===== src/rtl/divider_pkg.sv =====
// -----------------------------------------------------------------------------
// divider_pkg
// Shared definitions for the sequential divider: FSM state encoding, state
// register width and the default operand widths used by seq_divider.
// -----------------------------------------------------------------------------
package divider_pkg;

  // Width of the divider FSM state register.
  localparam int STATE_W = 2;

  // Default dividend/quotient width (N) and divisor/remainder width (M).
  localparam int DEFAULT_DIVIDEND_W = 16;
  localparam int DEFAULT_DIVISOR_W  = 8;

  // IDLE waits for req, RUN performs N iterations, FINALISE publishes results.
  typedef enum logic [STATE_W-1:0] {
    IDLE     = 2'd0,
    RUN      = 2'd1,
    FINALISE = 2'd2
  } state_e;

endpackage


===== src/rtl/div_step.sv =====
// -----------------------------------------------------------------------------
// div_step
// One combinational non-restoring division iteration.
//
// Ports:
//   p_i    [M:0]   partial remainder (two's complement, MSB is the sign)
//   bit_i          next dividend bit shifted into the partial remainder
//   d_i    [M-1:0] divisor magnitude
//   p_o    [M:0]   new partial remainder
//   q_o            new quotient bit (inverted sign of p_o)
//
// The shifted value 2*p+bit can exceed M+1 signed bits, but the result of the
// add/subtract always lies in [-d, d), so wrapping arithmetic in M+1 bits
// yields the exact partial remainder.
// -----------------------------------------------------------------------------
module div_step #(
  parameter int M = 8
) (
  input  logic [M:0]   p_i,
  input  logic         bit_i,
  input  logic [M-1:0] d_i,
  output logic [M:0]   p_o,
  output logic         q_o
);

  logic [M:0] shifted_s;
  logic [M:0] d_ext_s;

  assign shifted_s = {p_i[M-1:0], bit_i};
  assign d_ext_s   = {1'b0, d_i};

  // Negative partial remainder restores by adding, otherwise subtract.
  always_comb begin
    p_o = shifted_s;
    if (p_i[M]) begin
      p_o = shifted_s + d_ext_s;
    end else begin
      p_o = shifted_s - d_ext_s;
    end
  end

  assign q_o = ~p_o[M];

endmodule


===== src/rtl/seq_divider.sv =====
// -----------------------------------------------------------------------------
// seq_divider
// Sequential non-restoring divider, N-bit dividend / M-bit divisor, with a
// req/ack handshake. Latency from the accept edge to ack is N+1 cycles, or
// 1 cycle for divide-by-zero. All outputs are registered.
//
// Build option: define DIVIDER_SIGNED_EN to add the signed_op input and
// two's complement division (truncation toward zero, remainder carries the
// dividend's sign). Without it the divider is unsigned only.
//
// Ports:
//   clk          rising-edge clock
//   reset_n      asynchronous active-low reset
//   req          start request, sampled only in IDLE
//   dividend     [N-1:0] captured on accepted req
//   divisor      [M-1:0] captured on accepted req
//   signed_op    (DIVIDER_SIGNED_EN only) captured on accepted req
//   busy         high from accept edge until ack edge
//   ack          one-cycle pulse, results valid from this cycle
//   quotient     [N-1:0] result, held until next ack
//   remainder    [M-1:0] result, held until next ack
//   div_by_zero  divide-by-zero flag for the last result
// -----------------------------------------------------------------------------
module seq_divider
  import divider_pkg::*;
#(
  parameter int DIVIDEND_W = DEFAULT_DIVIDEND_W,
  parameter int DIVISOR_W  = DEFAULT_DIVISOR_W
) (
  input  logic                  clk,
  input  logic                  reset_n,
  input  logic                  req,
  input  logic [DIVIDEND_W-1:0] dividend,
  input  logic [DIVISOR_W-1:0]  divisor,
`ifdef DIVIDER_SIGNED_EN
  input  logic                  signed_op,
`endif
  output logic                  busy,
  output logic                  ack,
  output logic [DIVIDEND_W-1:0] quotient,
  output logic [DIVISOR_W-1:0]  remainder,
  output logic                  div_by_zero
);

  localparam int N     = DIVIDEND_W;
  localparam int M     = DIVISOR_W;
  localparam int CNT_W = $clog2(N);
  localparam logic [CNT_W-1:0] LAST_CNT = CNT_W'(N - 1);

  state_e         state_q, state_d;
  logic [M:0]     p_q, p_d;       // partial remainder
  logic [N-1:0]   q_q, q_d;       // dividend bits out of the MSB, quotient bits in at the LSB
  logic [M-1:0]   d_q, d_d;       // divisor magnitude
  logic [CNT_W-1:0] cnt_q, cnt_d;
  logic           busy_q, busy_d;
  logic           ack_q, ack_d;
  logic [N-1:0]   quot_q, quot_d;
  logic [M-1:0]   rem_q, rem_d;
  logic           dbz_q, dbz_d;

  logic [N-1:0]   dividend_mag_s;
  logic [M-1:0]   divisor_mag_s;
  logic [M:0]     step_p_s;
  logic           step_q_s;
  logic [M-1:0]   rem_raw_s;
  logic [N-1:0]   quot_res_s;
  logic [M-1:0]   rem_res_s;

  div_step #(.M(M)) u_step (
    .p_i   (p_q),
    .bit_i (q_q[N-1]),
    .d_i   (d_q),
    .p_o   (step_p_s),
    .q_o   (step_q_s)
  );

  // Final remainder correction; M-bit wrap is exact since the result is in [0, d).
  always_comb begin
    rem_raw_s = p_q[M-1:0];
    if (p_q[M]) begin
      rem_raw_s = p_q[M-1:0] + d_q;
    end else begin
      rem_raw_s = p_q[M-1:0];
    end
  end

`ifdef DIVIDER_SIGNED_EN
  logic a_neg_s, b_neg_s;
  logic neg_q_q, neg_q_d;   // negate quotient in FINALISE
  logic neg_r_q, neg_r_d;   // negate remainder in FINALISE

  assign a_neg_s = signed_op & dividend[N-1];
  assign b_neg_s = signed_op & divisor[M-1];

  // Operand magnitudes; the most-negative value maps onto itself as unsigned.
  always_comb begin
    dividend_mag_s = dividend;
    divisor_mag_s  = divisor;
    if (a_neg_s) begin
      dividend_mag_s = -dividend;
    end else begin
      dividend_mag_s = dividend;
    end
    if (b_neg_s) begin
      divisor_mag_s = -divisor;
    end else begin
      divisor_mag_s = divisor;
    end
  end

  // Capture the result sign fixes together with the operands.
  always_comb begin
    neg_q_d = neg_q_q;
    neg_r_d = neg_r_q;
    if ((state_q == IDLE) && req) begin
      neg_q_d = a_neg_s ^ b_neg_s;
      neg_r_d = a_neg_s;
    end else begin
      neg_q_d = neg_q_q;
      neg_r_d = neg_r_q;
    end
  end

  // Sign-fix flag registers.
  always_ff @(posedge clk or negedge reset_n) begin
    if (!reset_n) begin
      neg_q_q <= 1'b0;
      neg_r_q <= 1'b0;
    end else begin
      neg_q_q <= neg_q_d;
      neg_r_q <= neg_r_d;
    end
  end

  assign quot_res_s = neg_q_q ? -q_q : q_q;
  assign rem_res_s  = neg_r_q ? -rem_raw_s : rem_raw_s;
`else
  assign dividend_mag_s = dividend;
  assign divisor_mag_s  = divisor;
  assign quot_res_s     = q_q;
  assign rem_res_s      = rem_raw_s;
`endif

  // Next-state and datapath/output update logic.
  always_comb begin
    state_d = state_q;
    p_d     = p_q;
    q_d     = q_q;
    d_d     = d_q;
    cnt_d   = cnt_q;
    busy_d  = busy_q;
    ack_d   = 1'b0;
    quot_d  = quot_q;
    rem_d   = rem_q;
    dbz_d   = dbz_q;
    case (state_q)
      IDLE: begin
        if (req) begin
          p_d    = '0;
          q_d    = dividend_mag_s;
          d_d    = divisor_mag_s;
          cnt_d  = '0;
          busy_d = 1'b1;
          if (divisor == '0) begin
            state_d = FINALISE;
          end else begin
            state_d = RUN;
          end
        end else begin
          state_d = IDLE;
        end
      end
      RUN: begin
        p_d   = step_p_s;
        q_d   = {q_q[N-2:0], step_q_s};
        cnt_d = cnt_q + CNT_W'(1);
        if (cnt_q == LAST_CNT) begin
          state_d = FINALISE;
        end else begin
          state_d = RUN;
        end
      end
      FINALISE: begin
        busy_d  = 1'b0;
        ack_d   = 1'b1;
        state_d = IDLE;
        // A zero divisor magnitude means the captured divisor was zero.
        if (d_q == '0) begin
          quot_d = '1;
          rem_d  = '0;
          dbz_d  = 1'b1;
        end else begin
          quot_d = quot_res_s;
          rem_d  = rem_res_s;
          dbz_d  = 1'b0;
        end
      end
      default: begin
        state_d = IDLE;
        busy_d  = 1'b0;
      end
    endcase
  end

  // State, datapath and registered output flops.
  always_ff @(posedge clk or negedge reset_n) begin
    if (!reset_n) begin
      state_q <= IDLE;
      p_q     <= '0;
      q_q     <= '0;
      d_q     <= '0;
      cnt_q   <= '0;
      busy_q  <= 1'b0;
      ack_q   <= 1'b0;
      quot_q  <= '0;
      rem_q   <= '0;
      dbz_q   <= 1'b0;
    end else begin
      state_q <= state_d;
      p_q     <= p_d;
      q_q     <= q_d;
      d_q     <= d_d;
      cnt_q   <= cnt_d;
      busy_q  <= busy_d;
      ack_q   <= ack_d;
      quot_q  <= quot_d;
      rem_q   <= rem_d;
      dbz_q   <= dbz_d;
    end
  end

  assign busy        = busy_q;
  assign ack         = ack_q;
  assign quotient    = quot_q;
  assign remainder   = rem_q;
  assign div_by_zero = dbz_q;

endmodule


===== config.mk =====
export PLATFORM = asap7
export DESIGN_NAME = seq_divider
export DESIGN_NICKNAME = d
export VERILOG_FILES = /design/src/rtl/divider_pkg.sv /design/src/rtl/div_step.sv /design/src/rtl/seq_divider.sv
export SDC_FILE = /design/constraint.sdc
export NUM_CORES = 1
export LEC_CHECK = 0
export BUFFER_PORTS_ARGS = -buffer_cell BUFx4_ASAP7_75t_R
export CORE_MARGIN = 1
export CORE_UTILIZATION = 49
export CORNER = TC
export DETAILED_ROUTE_END_ITERATION = 8
export PLACE_DENSITY = 0.71
export SETUP_SLACK_MARGIN = 40.0
export SLEW_MARGIN = 20
export SYNTH_ARGS = -nofsm -noshare
export SYNTH_HDL_FRONTEND = slang
export SYNTH_SLANG_ARGS = --single-unit
export TNS_END_PERCENT = 20

===== constraint.sdc =====
# times in ps, capacitances in fF
create_clock -name clk -period 620 [get_ports clk]
set_input_delay 31 -clock clk [delete_from_list [all_inputs] [get_ports clk]]
set_output_delay 31 -clock clk [all_outputs]
set_load 1 [all_outputs]

==> metrics.md, run 1 <==
| Metric | Value |
|---|---|
| Post-synth cell types | `39` |
| Achievable Freq | `2.07 GHz` |
| Xor and xnor fraction of the mapped netlist area | `7.39%` |
| Detailed placement HPWL | `729 um` |
| Total die area | `160 um^2` |
| Synthesis-to-finish area growth | `19.6%` |
| GRT Total Usage | `8.09%` |
| Synth warn | `1` |
| CP arrival | `534 ps` |
| WL/cell | `1.81 um` |
| DRC errors left | `0` |
| Fillers | `600` |
| DRT Pass-1 Iters | `3` |
| First-pass GRT wire length | `1680 um` |
| Final net count | `514` |
| R2R setup slack | `136 ps` |
| Clock Tree Buf Depth | `2` |
| Setup Buffers After CTS | `0` |
| Die H | `12.6 um` |
| Cell taking the most area after synthesis | `DFFASRHQNx1` |
| Ys flop type | `DFFASRHQNx1` |
| Setup_tns | `0 ps` |
| Min-Delay Path Class | `input pin to asynchronous set/reset pin` |
| Worst Path Max Fanout | `19` |
| Worst reg2reg path depth | `13` |
| Largest net degree at the start of global routing | `67` |
| Storage cell area | `25.0 um^2` |
| Final hold violation count | `5` |
| Adder-Cell Fraction of Synth Area | `4.44%` |
| Routed wire length | `1020 um` |
| Max Cap Viol | `0` |
| Min Tclk post-route | `484 ps` |
| Initial drt markers | `70` |
| Syn Area/Cell | `0.152 um^2` |
| Final Max Slew Viols | `0` |
| CTS tree | `built` |
| Buffers on Ports | `53` |
| Period utilization | `78.1%` |
| Crit-path cells | `BUFx3, INVx3, OR2x2, XNOR2x2, FAx1, INVx1, AO221x1, OA211x2, MAJx2, OA31x2, AO22x2, XNOR2x1, OA211x2` |
| Reg-to-Reg End | `q_q[0]` |
| Largest stage delay on the critical path | `61 ps` |
| CTS Buf Count | `9` |
| Via count | `3742` |
| Critical path type | `flip-flop to flip-flop` |
| Clock Tree Root | `BUFx2` |
| Final Core Density | `59.5%` |
| Setup-failing EPs final | `0` |
| Most Frequent Cell on Critical Path | `OA211x2` |
| Clock Sinks | `66` |
| Die Width | `12.6 um` |
| Slowest cell on crit path | `DFFASRHQNx1` |
| Leak | `46.0 nW` |
| Compound-Gate Fraction of Synth Area | `23.0%` |
| Number of global-route vias before repair | `3620` |
| Post-synth top cells | `DFFASRHQNx1 (66), INVx1 (48), NAND2x1 (25)` |
| Clock transition at path regs | `32 ps` |
| Pin slew with the least headroom to its limit | `234 ps` |
| Failing checks | `negative hold slack` |
| Main combinational cell family by area after synthesis | `compound AO/OA/AOI/OAI gates` |
| Status | `complete, but fails checks` |
| Worst skew pair latency | `64 ps` |
| N_diodes | `0` |
| GRT Residual Overflow | `0` |
| Critical path startpoint category | `flip-flop` |
| Post-synthesis sequential area ratio | `45.1%` |
| Peak supply drop | `4.47 mV` |
| GP Congestion | `0.562` |
| Most frequent cell after synthesis | `DFFASRHQNx1` |
| Rel. slew slack | `26.8%` |
| Final ANT Viol Nets | `0` |
| Main area contributors after synthesis | `DFFASRHQNx1 (45%), AOI22x1 (4.2%), NAND2x1 (3.9%)` |
| Synth Register Bits | `66` |
| Post-synthesis simple-gate area fraction | `12.5%` |
| Data required, critical path | `670 ps` |
| DR vias/cell | `6.65` |
| Worst setup EP type | `flip-flop` |
| Synth async-reset ratio | `100%` |
| Mapped Cells | `365` |
| R2r startpoint | `p_q[8]` |
| Core area | `111 um^2` |
| Area of the multi-input gates | `26.2 um^2` |
| Cell area power density | `13400 nW/um^2` |
| Share of cells above drive strength 1 | `33.4%` |
| Initial Util | `49.8%` |
| Post-synthesis cell area | `55.4 um^2` |
| FP Rows | `39` |
| Boundary pin count | `54` |
| Final clock skew | `6.13 ps` |
| Fin Hold WS | `-6.14 ps` |
| Yosys top cell area share | `45.1%` |
| RSZ-0062 raised after global routing | `false` |
| H-Tree Depth | `3` |
[stage by stage]
step                      total power, mW  area (um^2)  hold slack [ps]  cells  setup slack (ps)
after global placement              0.814         64.3             57.0    540               149
after CTS                           0.892         65.9             5.11    560               141
after global routing                0.925         66.3           0.0823    563               125
final                               0.890         66.3            -6.14    563               136
after detailed placement            0.822         64.3             57.3    540               141
after floorplan                     0.757         58.3             9.84    430               172
[routing by layer]
| layer | vias to the layer above | global-route usage (%) | routed length (um) | share of wire, % |
|---|---|---|---|---|
| M4 | 54 | 2.74 | 93 | 9.1 |
| M6 | 0 | 0 | 0 | 0 |
| M2 | 2115 | 17.8 | 368 | 36 |
| M3 | 188 | 16.3 | 518 | 51 |
| M7 | - | 0 | 0 | 0 |
| M1 | 1385 | - | - | - |
| M5 | 0 | 2.88 | 38 | 3.7 |
[layout by cell type (no fill, tap or decap), drive strengths merged, types with 9 or more instances in the layout]
cell type  Yosys  routed
AND2          13      13
AO21          19      19
AO32          10      10
AOI21         17      17
AOI22         16      16
BUF           24      77
DFFASRHQN     66      66
INV           49      51
MAJ           11      11
NAND2         25      25
NOR2          10      10
OA21           9       9
OA211         18      18
OR3           11      11
TIEHI          1      66
XNOR2         19      19
[how the worst max path moves through the flow]
stage          startpoint  endpoint  cells after the start
2_1_floorplan      p_q[8]    p_q[8]                     14
6_report           p_q[8]    q_q[0]                     13
4_1_cts            p_q[8]    q_q[0]                     13
3_5_place_dp       p_q[8]    q_q[0]                     13
3_3_place_gp       p_q[8]    q_q[0]                     13
5_1_grt            p_q[8]    q_q[0]                     13
[timing repair]
item / 4_1_cts / 5_1_grt
endpoints found under the hold margin: 61 / 1
hold buffers: 6 / 1
gates resized for setup: 0 / 0
[critical path, delay by kind of cell (launching register included)]
family / cells / cell delay [ps]
DFF: 1 / 61
AOI/OAI and AO/OA: 5 / 156
buffers and inverters: 3 / 100
and+or+nand+nor: 1 / 28
xor gates and xnor gates: 2 / 54
adders and majority gates: 2 / 63
[power breakdown]
| group | total (mW) | internal (mW) | switching, mW |
|---|---|---|---|
| sequential | 0.284 | 0.208 | 0.0763 |
| clock | 0.0715 | 0.0282 | 0.0432 |
| combinational | 0.534 | 0.303 | 0.230 |
| total | 0.890 | 0.540 | 0.350 |
[logic make-up after synthesis]
| family | Yosys count |
|---|---|
| AO/OA/AOI/OAI | 108 |
| AND/OR/NAND/NOR | 76 |
| buffers and inverters | 73 |
| flip-flops | 66 |
| XOR/XNOR | 25 |
| adder cells (fa/ha/maj) | 16 |
| other | 1 |
[registers in the layout (all words and copies together) (netlist names)]
signal,flops
q_q,16
ack,1
div_by_zero,1
state_q,2
p_q,9
remainder,8
cnt_q,4
busy,1
d_q,8
quotient,16
[area by class of cell]
| type | instances | area share [%] |
|---|---|---|
| tap | 78 | 3.43 |
| timing repair buffer | 65 | 9.76 |
| inverter | 49 | 3.28 |
| clock buffer | 12 | 1.63 |
| clock inverter | 2 | 0.242 |
| tie | 66 | 4.35 |
| sequential | 66 | 37.7 |
| multi-input combinational | 225 | 39.6 |
No activity file was read; power rests on OpenSTA's default activity.
==> run 2, diff against run 1 <==
- clock period: 620 -> 489 ps (I/O delays scaled with it)
==> metrics.md, run 2 (synthesized netlist as in run 1, its figures left out) <==
| Metric | Value |
|---|---|
| Synthesis-to-finish area growth | `25.2%` |
| Clock Tree Root | `BUFx2` |
| Share of cells above drive strength 1 | `37.9% (+4.5 points)` |
| Total die area | `160 um^2 (unchanged)` |
| Routed wire length | `1040 um (+1.9%)` |
| Detailed placement HPWL | `725 um (-0.48%)` |
| Top Family by Delay on Critical Path | `adder cells` |
| CP arrival | `497 ps (-37 ps)` |
| Fillers | `576 (-4.0%)` |
| GRT Total Usage | `8.26% (+0.17 points)` |
| Achievable Freq | `2.30 GHz (+11%)` |
| Final net count | `547 (+6.4%)` |
| Boundary pin count | `54 (unchanged)` |
| RSZ-0062 raised after global routing | `true` |
| Setup-failing EPs final | `0 (unchanged)` |
| Final ANT Viol Nets | `0 (unchanged)` |
| Critical path depth | `12 (-1)` |
| CTS tree | `built` |
| Final Max Slew Viols | `0 (unchanged)` |
| Crit-path cells | `OR2x2, FAx1, INVx1, FAx1, INVx1, MAJx2, MAJx2, MAJx2, MAJx2, XNOR2x1, OR3x1, AO32x1` |
| Initial Util | `49.8% (unchanged)` |
| Die Width | `12.6 um (unchanged)` |
| Initial drt markers | `119 (+70%)` |
| Pin slew with the least headroom to its limit | `237 ps (+2.53 ps)` |
| Die H | `12.6 um (unchanged)` |
| Number of global-route vias before repair | `3621 (+0.028%)` |
| FP Rows | `39 (unchanged)` |
| WL/cell | `1.73 um (-4.1%)` |
| Area of the multi-input gates | `26.2 um^2 (unchanged)` |
| Via count | `3831 (+2.4%)` |
| Critical path startpoint category | `flip-flop` |
| Min Tclk post-route | `435 ps (-49.2 ps)` |
| DR vias/cell | `6.41 (-3.6%)` |
| CTS Buf Count | `9 (unchanged)` |
| Setup ws final | `54.0 ps (-81.8 ps)` |
| Worst reg2reg path depth | `12 (-1)` |
| Min-Delay Path Class | `input pin to asynchronous set/reset pin` |
| Period utilization | `89.0% (+11 points)` |
| First-pass GRT wire length | `1720 um (+2.6%)` |
| Critical path type | `flip-flop to flip-flop` |
| Setup_tns | `0 ps (unchanged)` |
| Buf+Inv Stages, Crit Path | `2 (-1)` |
| Peak supply drop | `5.77 mV (+29%)` |
| Largest net degree at the start of global routing | `66 (-1.5%)` |
| Rel. slew slack | `26.1% (-0.79 points)` |
| DRC errors left | `0 (unchanged)` |
| Core area | `111 um^2 (unchanged)` |
| GP Congestion | `0.542 (-3.5%)` |
| Buffers on Ports | `53 (unchanged)` |
| Storage cell area | `25.0 um^2 (unchanged)` |
| N_diodes | `0 (unchanged)` |
| Clock transition at path regs | `37 ps (+5 ps)` |
| DRT Pass-1 Iters | `3 (unchanged)` |
| Worst Path Max Fanout | `5 (-14)` |
| Cell area power density | `16800 nW/um^2 (+25%)` |
| Final clock skew | `6.37 ps (+0.232 ps)` |
| Most Frequent Cell on Critical Path | `MAJx2` |
| Max Cap Viol | `0 (unchanged)` |
| Worst setup EP type | `flip-flop` |
| Largest stage delay on the critical path | `90 ps (+29 ps)` |
| GRT Residual Overflow | `0 (unchanged)` |
| Leak | `49.2 nW (+7.0%)` |
| Post-CTS sizing | `0 (unchanged)` |
| Clock Sinks | `66 (unchanged)` |
| H-Tree Depth | `3 (unchanged)` |
| Data required, critical path | `551 ps (-119 ps)` |
| R2R setup slack | `54 ps (-82 ps)` |
| Final hold violation count | `0 (-5)` |
| Worst skew pair latency | `65 ps (+2 ps)` |
| Status | `finished, final reports clean` |
| Commonest cells after routing, fill and taps aside | `DFFASRHQNx1 (66), TIEHIx1 (66), BUFx4 (53)` |
| Slowest cell on crit path | `DFFASRHQNx1` |
| Clock Tree Buf Depth | `2 (unchanged)` |
| Setup WS pre-CTS | `44.6 ps (-96.3 ps)` |
==> run 2: changes by cell type in the layout (fill, tap and decap cells not counted), sizes merged <==
cell	previous run	this run
CKINVDC	0	1
BUF	77	110
INV	51	52
==> run 2: tightest hold or removal path, stage by stage <==
cell   delay, ps
BUFx2         13
BUFx2         15
BUFx4         63
==> run 2: layer usage <==
layer  GRT usage [%]  wire [um]  part of all wire, %
M2              18.6        382                   37
M3              16.6        532                   51
M4              2.47         79                  7.6
M5              2.91         43                  4.1
M6                 0          0                    0
M7                 0          0                    0
==> run 2: repair_timing <==
item	4_1_cts	5_1_grt
endpoints found under the setup margin	0	4
setup buffers	0	8
hold buffers	23	7
endpoints found under the hold margin	83	7
==> run 2: where the power goes <==
group | internal [mW] | switching, mW | total (mW) | leakage [nW]
Combinational | 0.401 | 0.297 | 0.698 | 35.4
Clock | 0.0467 | 0.0616 | 0.108 | 1.89
Sequential | 0.264 | 0.0955 | 0.359 | 11.9
Total | 0.711 | 0.454 | 1.17 | 49.2
==> run 2: worst paths after layout <==
kind / start / endpoint
worst min register to register: quotient[4] / quotient[4]
min in group clk: divisor[5] / d_q[5]
worst min-delay path: reset_n / remainder[3]
worst max register to register: p_q[0] / remainder[7]
max in group asynchronous: reset_n / remainder[4]
worst max-delay path: p_q[0] / remainder[7]
==> run 2: cell type report <==
class | instances | share of cell area (%)
multi-input combinational | 225 | 37.8
sequential | 66 | 36.0
timing repair buffer | 98 | 13.0
tie | 66 | 4.16
tap | 78 | 3.28
inverter | 49 | 3.13
clock buffer | 12 | 1.78
clock inverter | 4 | 0.819
==> run 2: through the flow <==
step | hold WS [ps] | util (%) | instances | cell area (um^2) | total power, mW
3_5_place_dp | 57.4 | 57.8 | 542 | 64.4 | 1.04
3_3_place_gp | 57.0 | 57.8 | 542 | 64.4 | 1.03
2_1_floorplan | 3.29 | - | 430 | 58.3 | 0.960
5_1_grt | 7.78 | 62.3 | 598 | 69.4 | 1.21
4_1_cts | 0.192 | 60.9 | 581 | 67.9 | 1.15
6_report | 10.7 | 62.3 | 598 | 69.4 | 1.17
==> run 3, diff against run 2 <==
- CORE_UTILIZATION: 49 -> 34
- PLACE_DENSITY: 0.71 -> unset
- clock period: 489 -> 380 ps (I/O delays scaled with it)
==> metrics.md, run 3 (synthesized netlist as in run 1, its figures left out) <==
| Metric | Value |
|---|---|
| Commonest cells after routing, fill and taps aside | `DFFASRHQNx1 (66), TIEHIx1 (66), BUFx4 (62)` |
| Rel. slew slack | `48.0% (+22 points)` |
| Cell Area, Placed | `66.5 um^2 (+3.1%)` |
| Via count | `3776 (-1.4%)` |
| GP Congestion | `0.528 (-2.6%)` |
| Worst reg2reg path depth | `12 (unchanged)` |
| Buffers on Ports | `53 (unchanged)` |
| Worst skew pair latency | `63 ps (-2 ps)` |
| Most Frequent Cell on Critical Path | `OA211x2` |
| Largest net degree at the start of global routing | `67 (+1.5%)` |
| N_diodes | `0 (unchanged)` |
| Die Width | `14.8 um (+17%)` |
| Number of global-route vias before repair | `3655 (+0.94%)` |
| Clock Tree Buf Depth | `2 (unchanged)` |
| Slowest cell on crit path | `DFFASRHQNx1` |
| Min-Delay Path Class | `input pin to flip-flop` |
| Synthesis-to-finish area growth | `26.0%` |
| Pin slew with the least headroom to its limit | `166 ps (-70.2 ps)` |
| Final clock skew | `3.79 ps (-2.58 ps)` |
| RSZ-0062 raised after global routing | `true` |
| GRT Residual Overflow | `0 (unchanged)` |
| Setup_tns | `-110 ps (-110 ps)` |
| Routed wire length | `1070 um (+3.5%)` |
| DRT Pass-1 Iters | `3 (unchanged)` |
| Largest stage delay on the critical path | `75 ps (-15 ps)` |
| First-pass GRT wire length | `1780 um (+3.2%)` |
| Hold Path End | `q_q[4]` |
| Area of the multi-input gates | `26.2 um^2 (unchanged)` |
| Period utilization | `107% (+18 points)` |
| Leak | `49.7 nW (+1.1%)` |
| Min Tclk post-route | `406 ps (-29.3 ps)` |
| Clock transition at path regs | `24 ps (-13 ps)` |
| DR vias/cell | `6.16 (-3.8%)` |
| Initial drt markers | `107 (-10%)` |
| Final Core Density | `43.2% (-19 points)` |
| Cell area power density | `22000 nW/um^2 (+31%)` |
| Post-CTS sizing | `0 (unchanged)` |
| Worst setup EP type | `flip-flop` |
| DRC errors left | `0 (unchanged)` |
| Fillers | `814 (+41%)` |
| Crit-path cells | `INVx4, OR2x2, XNOR2x2, FAx1, INVx1, AO221x1, OA211x2, MAJx2, OA31x2, AO22x2, XNOR2x1, OA211x2` |
| Clock Sinks | `66 (unchanged)` |
| WL/cell | `1.75 um (+0.94%)` |
| Setup ws final | `-25.8 ps (-79.7 ps)` |
| Clock Tree Root | `BUFx4` |
| Total die area | `218 um^2 (+37%)` |
| R2r startpoint | `p_q[8]` |
| Worst Path Max Fanout | `3 (-2)` |
| Peak supply drop | `4.47 mV (-23%)` |
| Initial Util | `34.3% (-15 points)` |
| Detailed placement HPWL | `778 um (+7.2%)` |
| H-Tree Depth | `3 (unchanged)` |
| Finished Cell Area | `69.8 um^2 (+0.59%)` |
| CP arrival | `452 ps (-45 ps)` |
| CTS Buf Count | `9 (unchanged)` |
| FP Rows | `47 (+21%)` |
| R2R setup slack | `-26 ps (-80 ps)` |
| Reg-to-Reg End | `q_q[0]` |
| Fin Hold WS | `3.42 ps (-7.24 ps)` |
| Boundary pin count | `54 (unchanged)` |
| Core area | `162 um^2 (+45%)` |
| GRT Total Usage | `6.50% (-1.8 points)` |
| Final ANT Viol Nets | `0 (unchanged)` |
| Failing checks | `negative setup slack` |
| Final net count | `546 (-0.18%)` |
| Worst Hold Depth | `4` |
| Data required, critical path | `426 ps (-124 ps)` |
| Max Cap Viol | `0 (unchanged)` |
| Hold Startpoint | `dividend[4]` |
| Critical path startpoint category | `flip-flop` |
| Storage cell area | `25.0 um^2 (unchanged)` |
| Critical path type | `flip-flop to flip-flop` |
| CTS tree | `built` |
| Die H | `14.8 um (+17%)` |
| Status | `complete, but fails checks` |
| Final hold violation count | `0 (unchanged)` |
| Achievable Freq | `2.46 GHz (+7.2%)` |
| Final Max Slew Viols | `0 (unchanged)` |
| Design Power | `1.54 mW (+32%)` |
| Setup-failing EPs final | `7 (+7)` |
| Share of cells above drive strength 1 | `37.8% (-0.12 points)` |
==> run 3: changes by cell type in the layout (fill, tap and decap cells not counted), sizes merged <==
cell	delta
CKINVDC	-1
INV	+2
BUF	-2
==> run 3: worst max-delay path by stage <==
stage	from	to	slack (ps)
after floorplan	p_q[8]	p_q[8]	-58
after global placement	p_q[8]	p_q[8]	-25
after detailed placement	p_q[8]	p_q[8]	-29
after CTS	p_q[8]	q_q[0]	-28
after global routing	p_q[8]	q_q[0]	-37
final	p_q[8]	q_q[0]	-26
==> run 3: area by class of cell <==
| class | count | area share [%] |
|---|---|---|
| Clock buffer | 11 | 1.86 |
| Clock inverter | 5 | 0.626 |
| Inverter | 49 | 3.13 |
| Multi-Input combinational cell | 225 | 37.6 |
| Sequential cell | 66 | 35.8 |
| Tap cell | 94 | 3.92 |
| Tie cell | 66 | 4.13 |
| Timing Repair Buffer | 97 | 12.9 |
==> run 3: timing repair <==
action / CTS / global route
endpoints found under the hold margin: 75 / 5
pin swaps: 20 / 4
hold buffers: 15 / 5
setup endpoints to repair: 10 / 10
setup buffers: 2 / 0
==> run 3: worst max-delay path: cells and delay by family, from the launching register on <==
| kind | cells | cell delay (ps) |
|---|---|---|
| xor+xnor | 2 | 52 |
| buf+inv | 2 | 34 |
| flops | 1 | 75 |
| compound gates | 5 | 151 |
| simple gates | 1 | 20 |
| fa+ha+maj | 2 | 56 |
==> run 3: report_power, final <==
part	internal (mW)	total, mW	switching (mW)
combinational	0.539	0.940	0.400
clock	0.0686	0.149	0.0805
sequential	0.340	0.450	0.109
==> run 3: layer usage <==
metal  wire length [um]  GRT usage, %
M6                    0             0
M4                   69          1.59
M5                   45          2.92
M3                  528          12.6
M7                    0             0
M2                  430          14.8
==> run 3: stage by stage <==
stage,setup slack (ps),instances
after floorplan,-57.5,430
after global placement,-24.6,575
after detailed placement,-28.7,575
after CTS,-28.4,608
after global routing,-37.1,613
final,-25.8,613
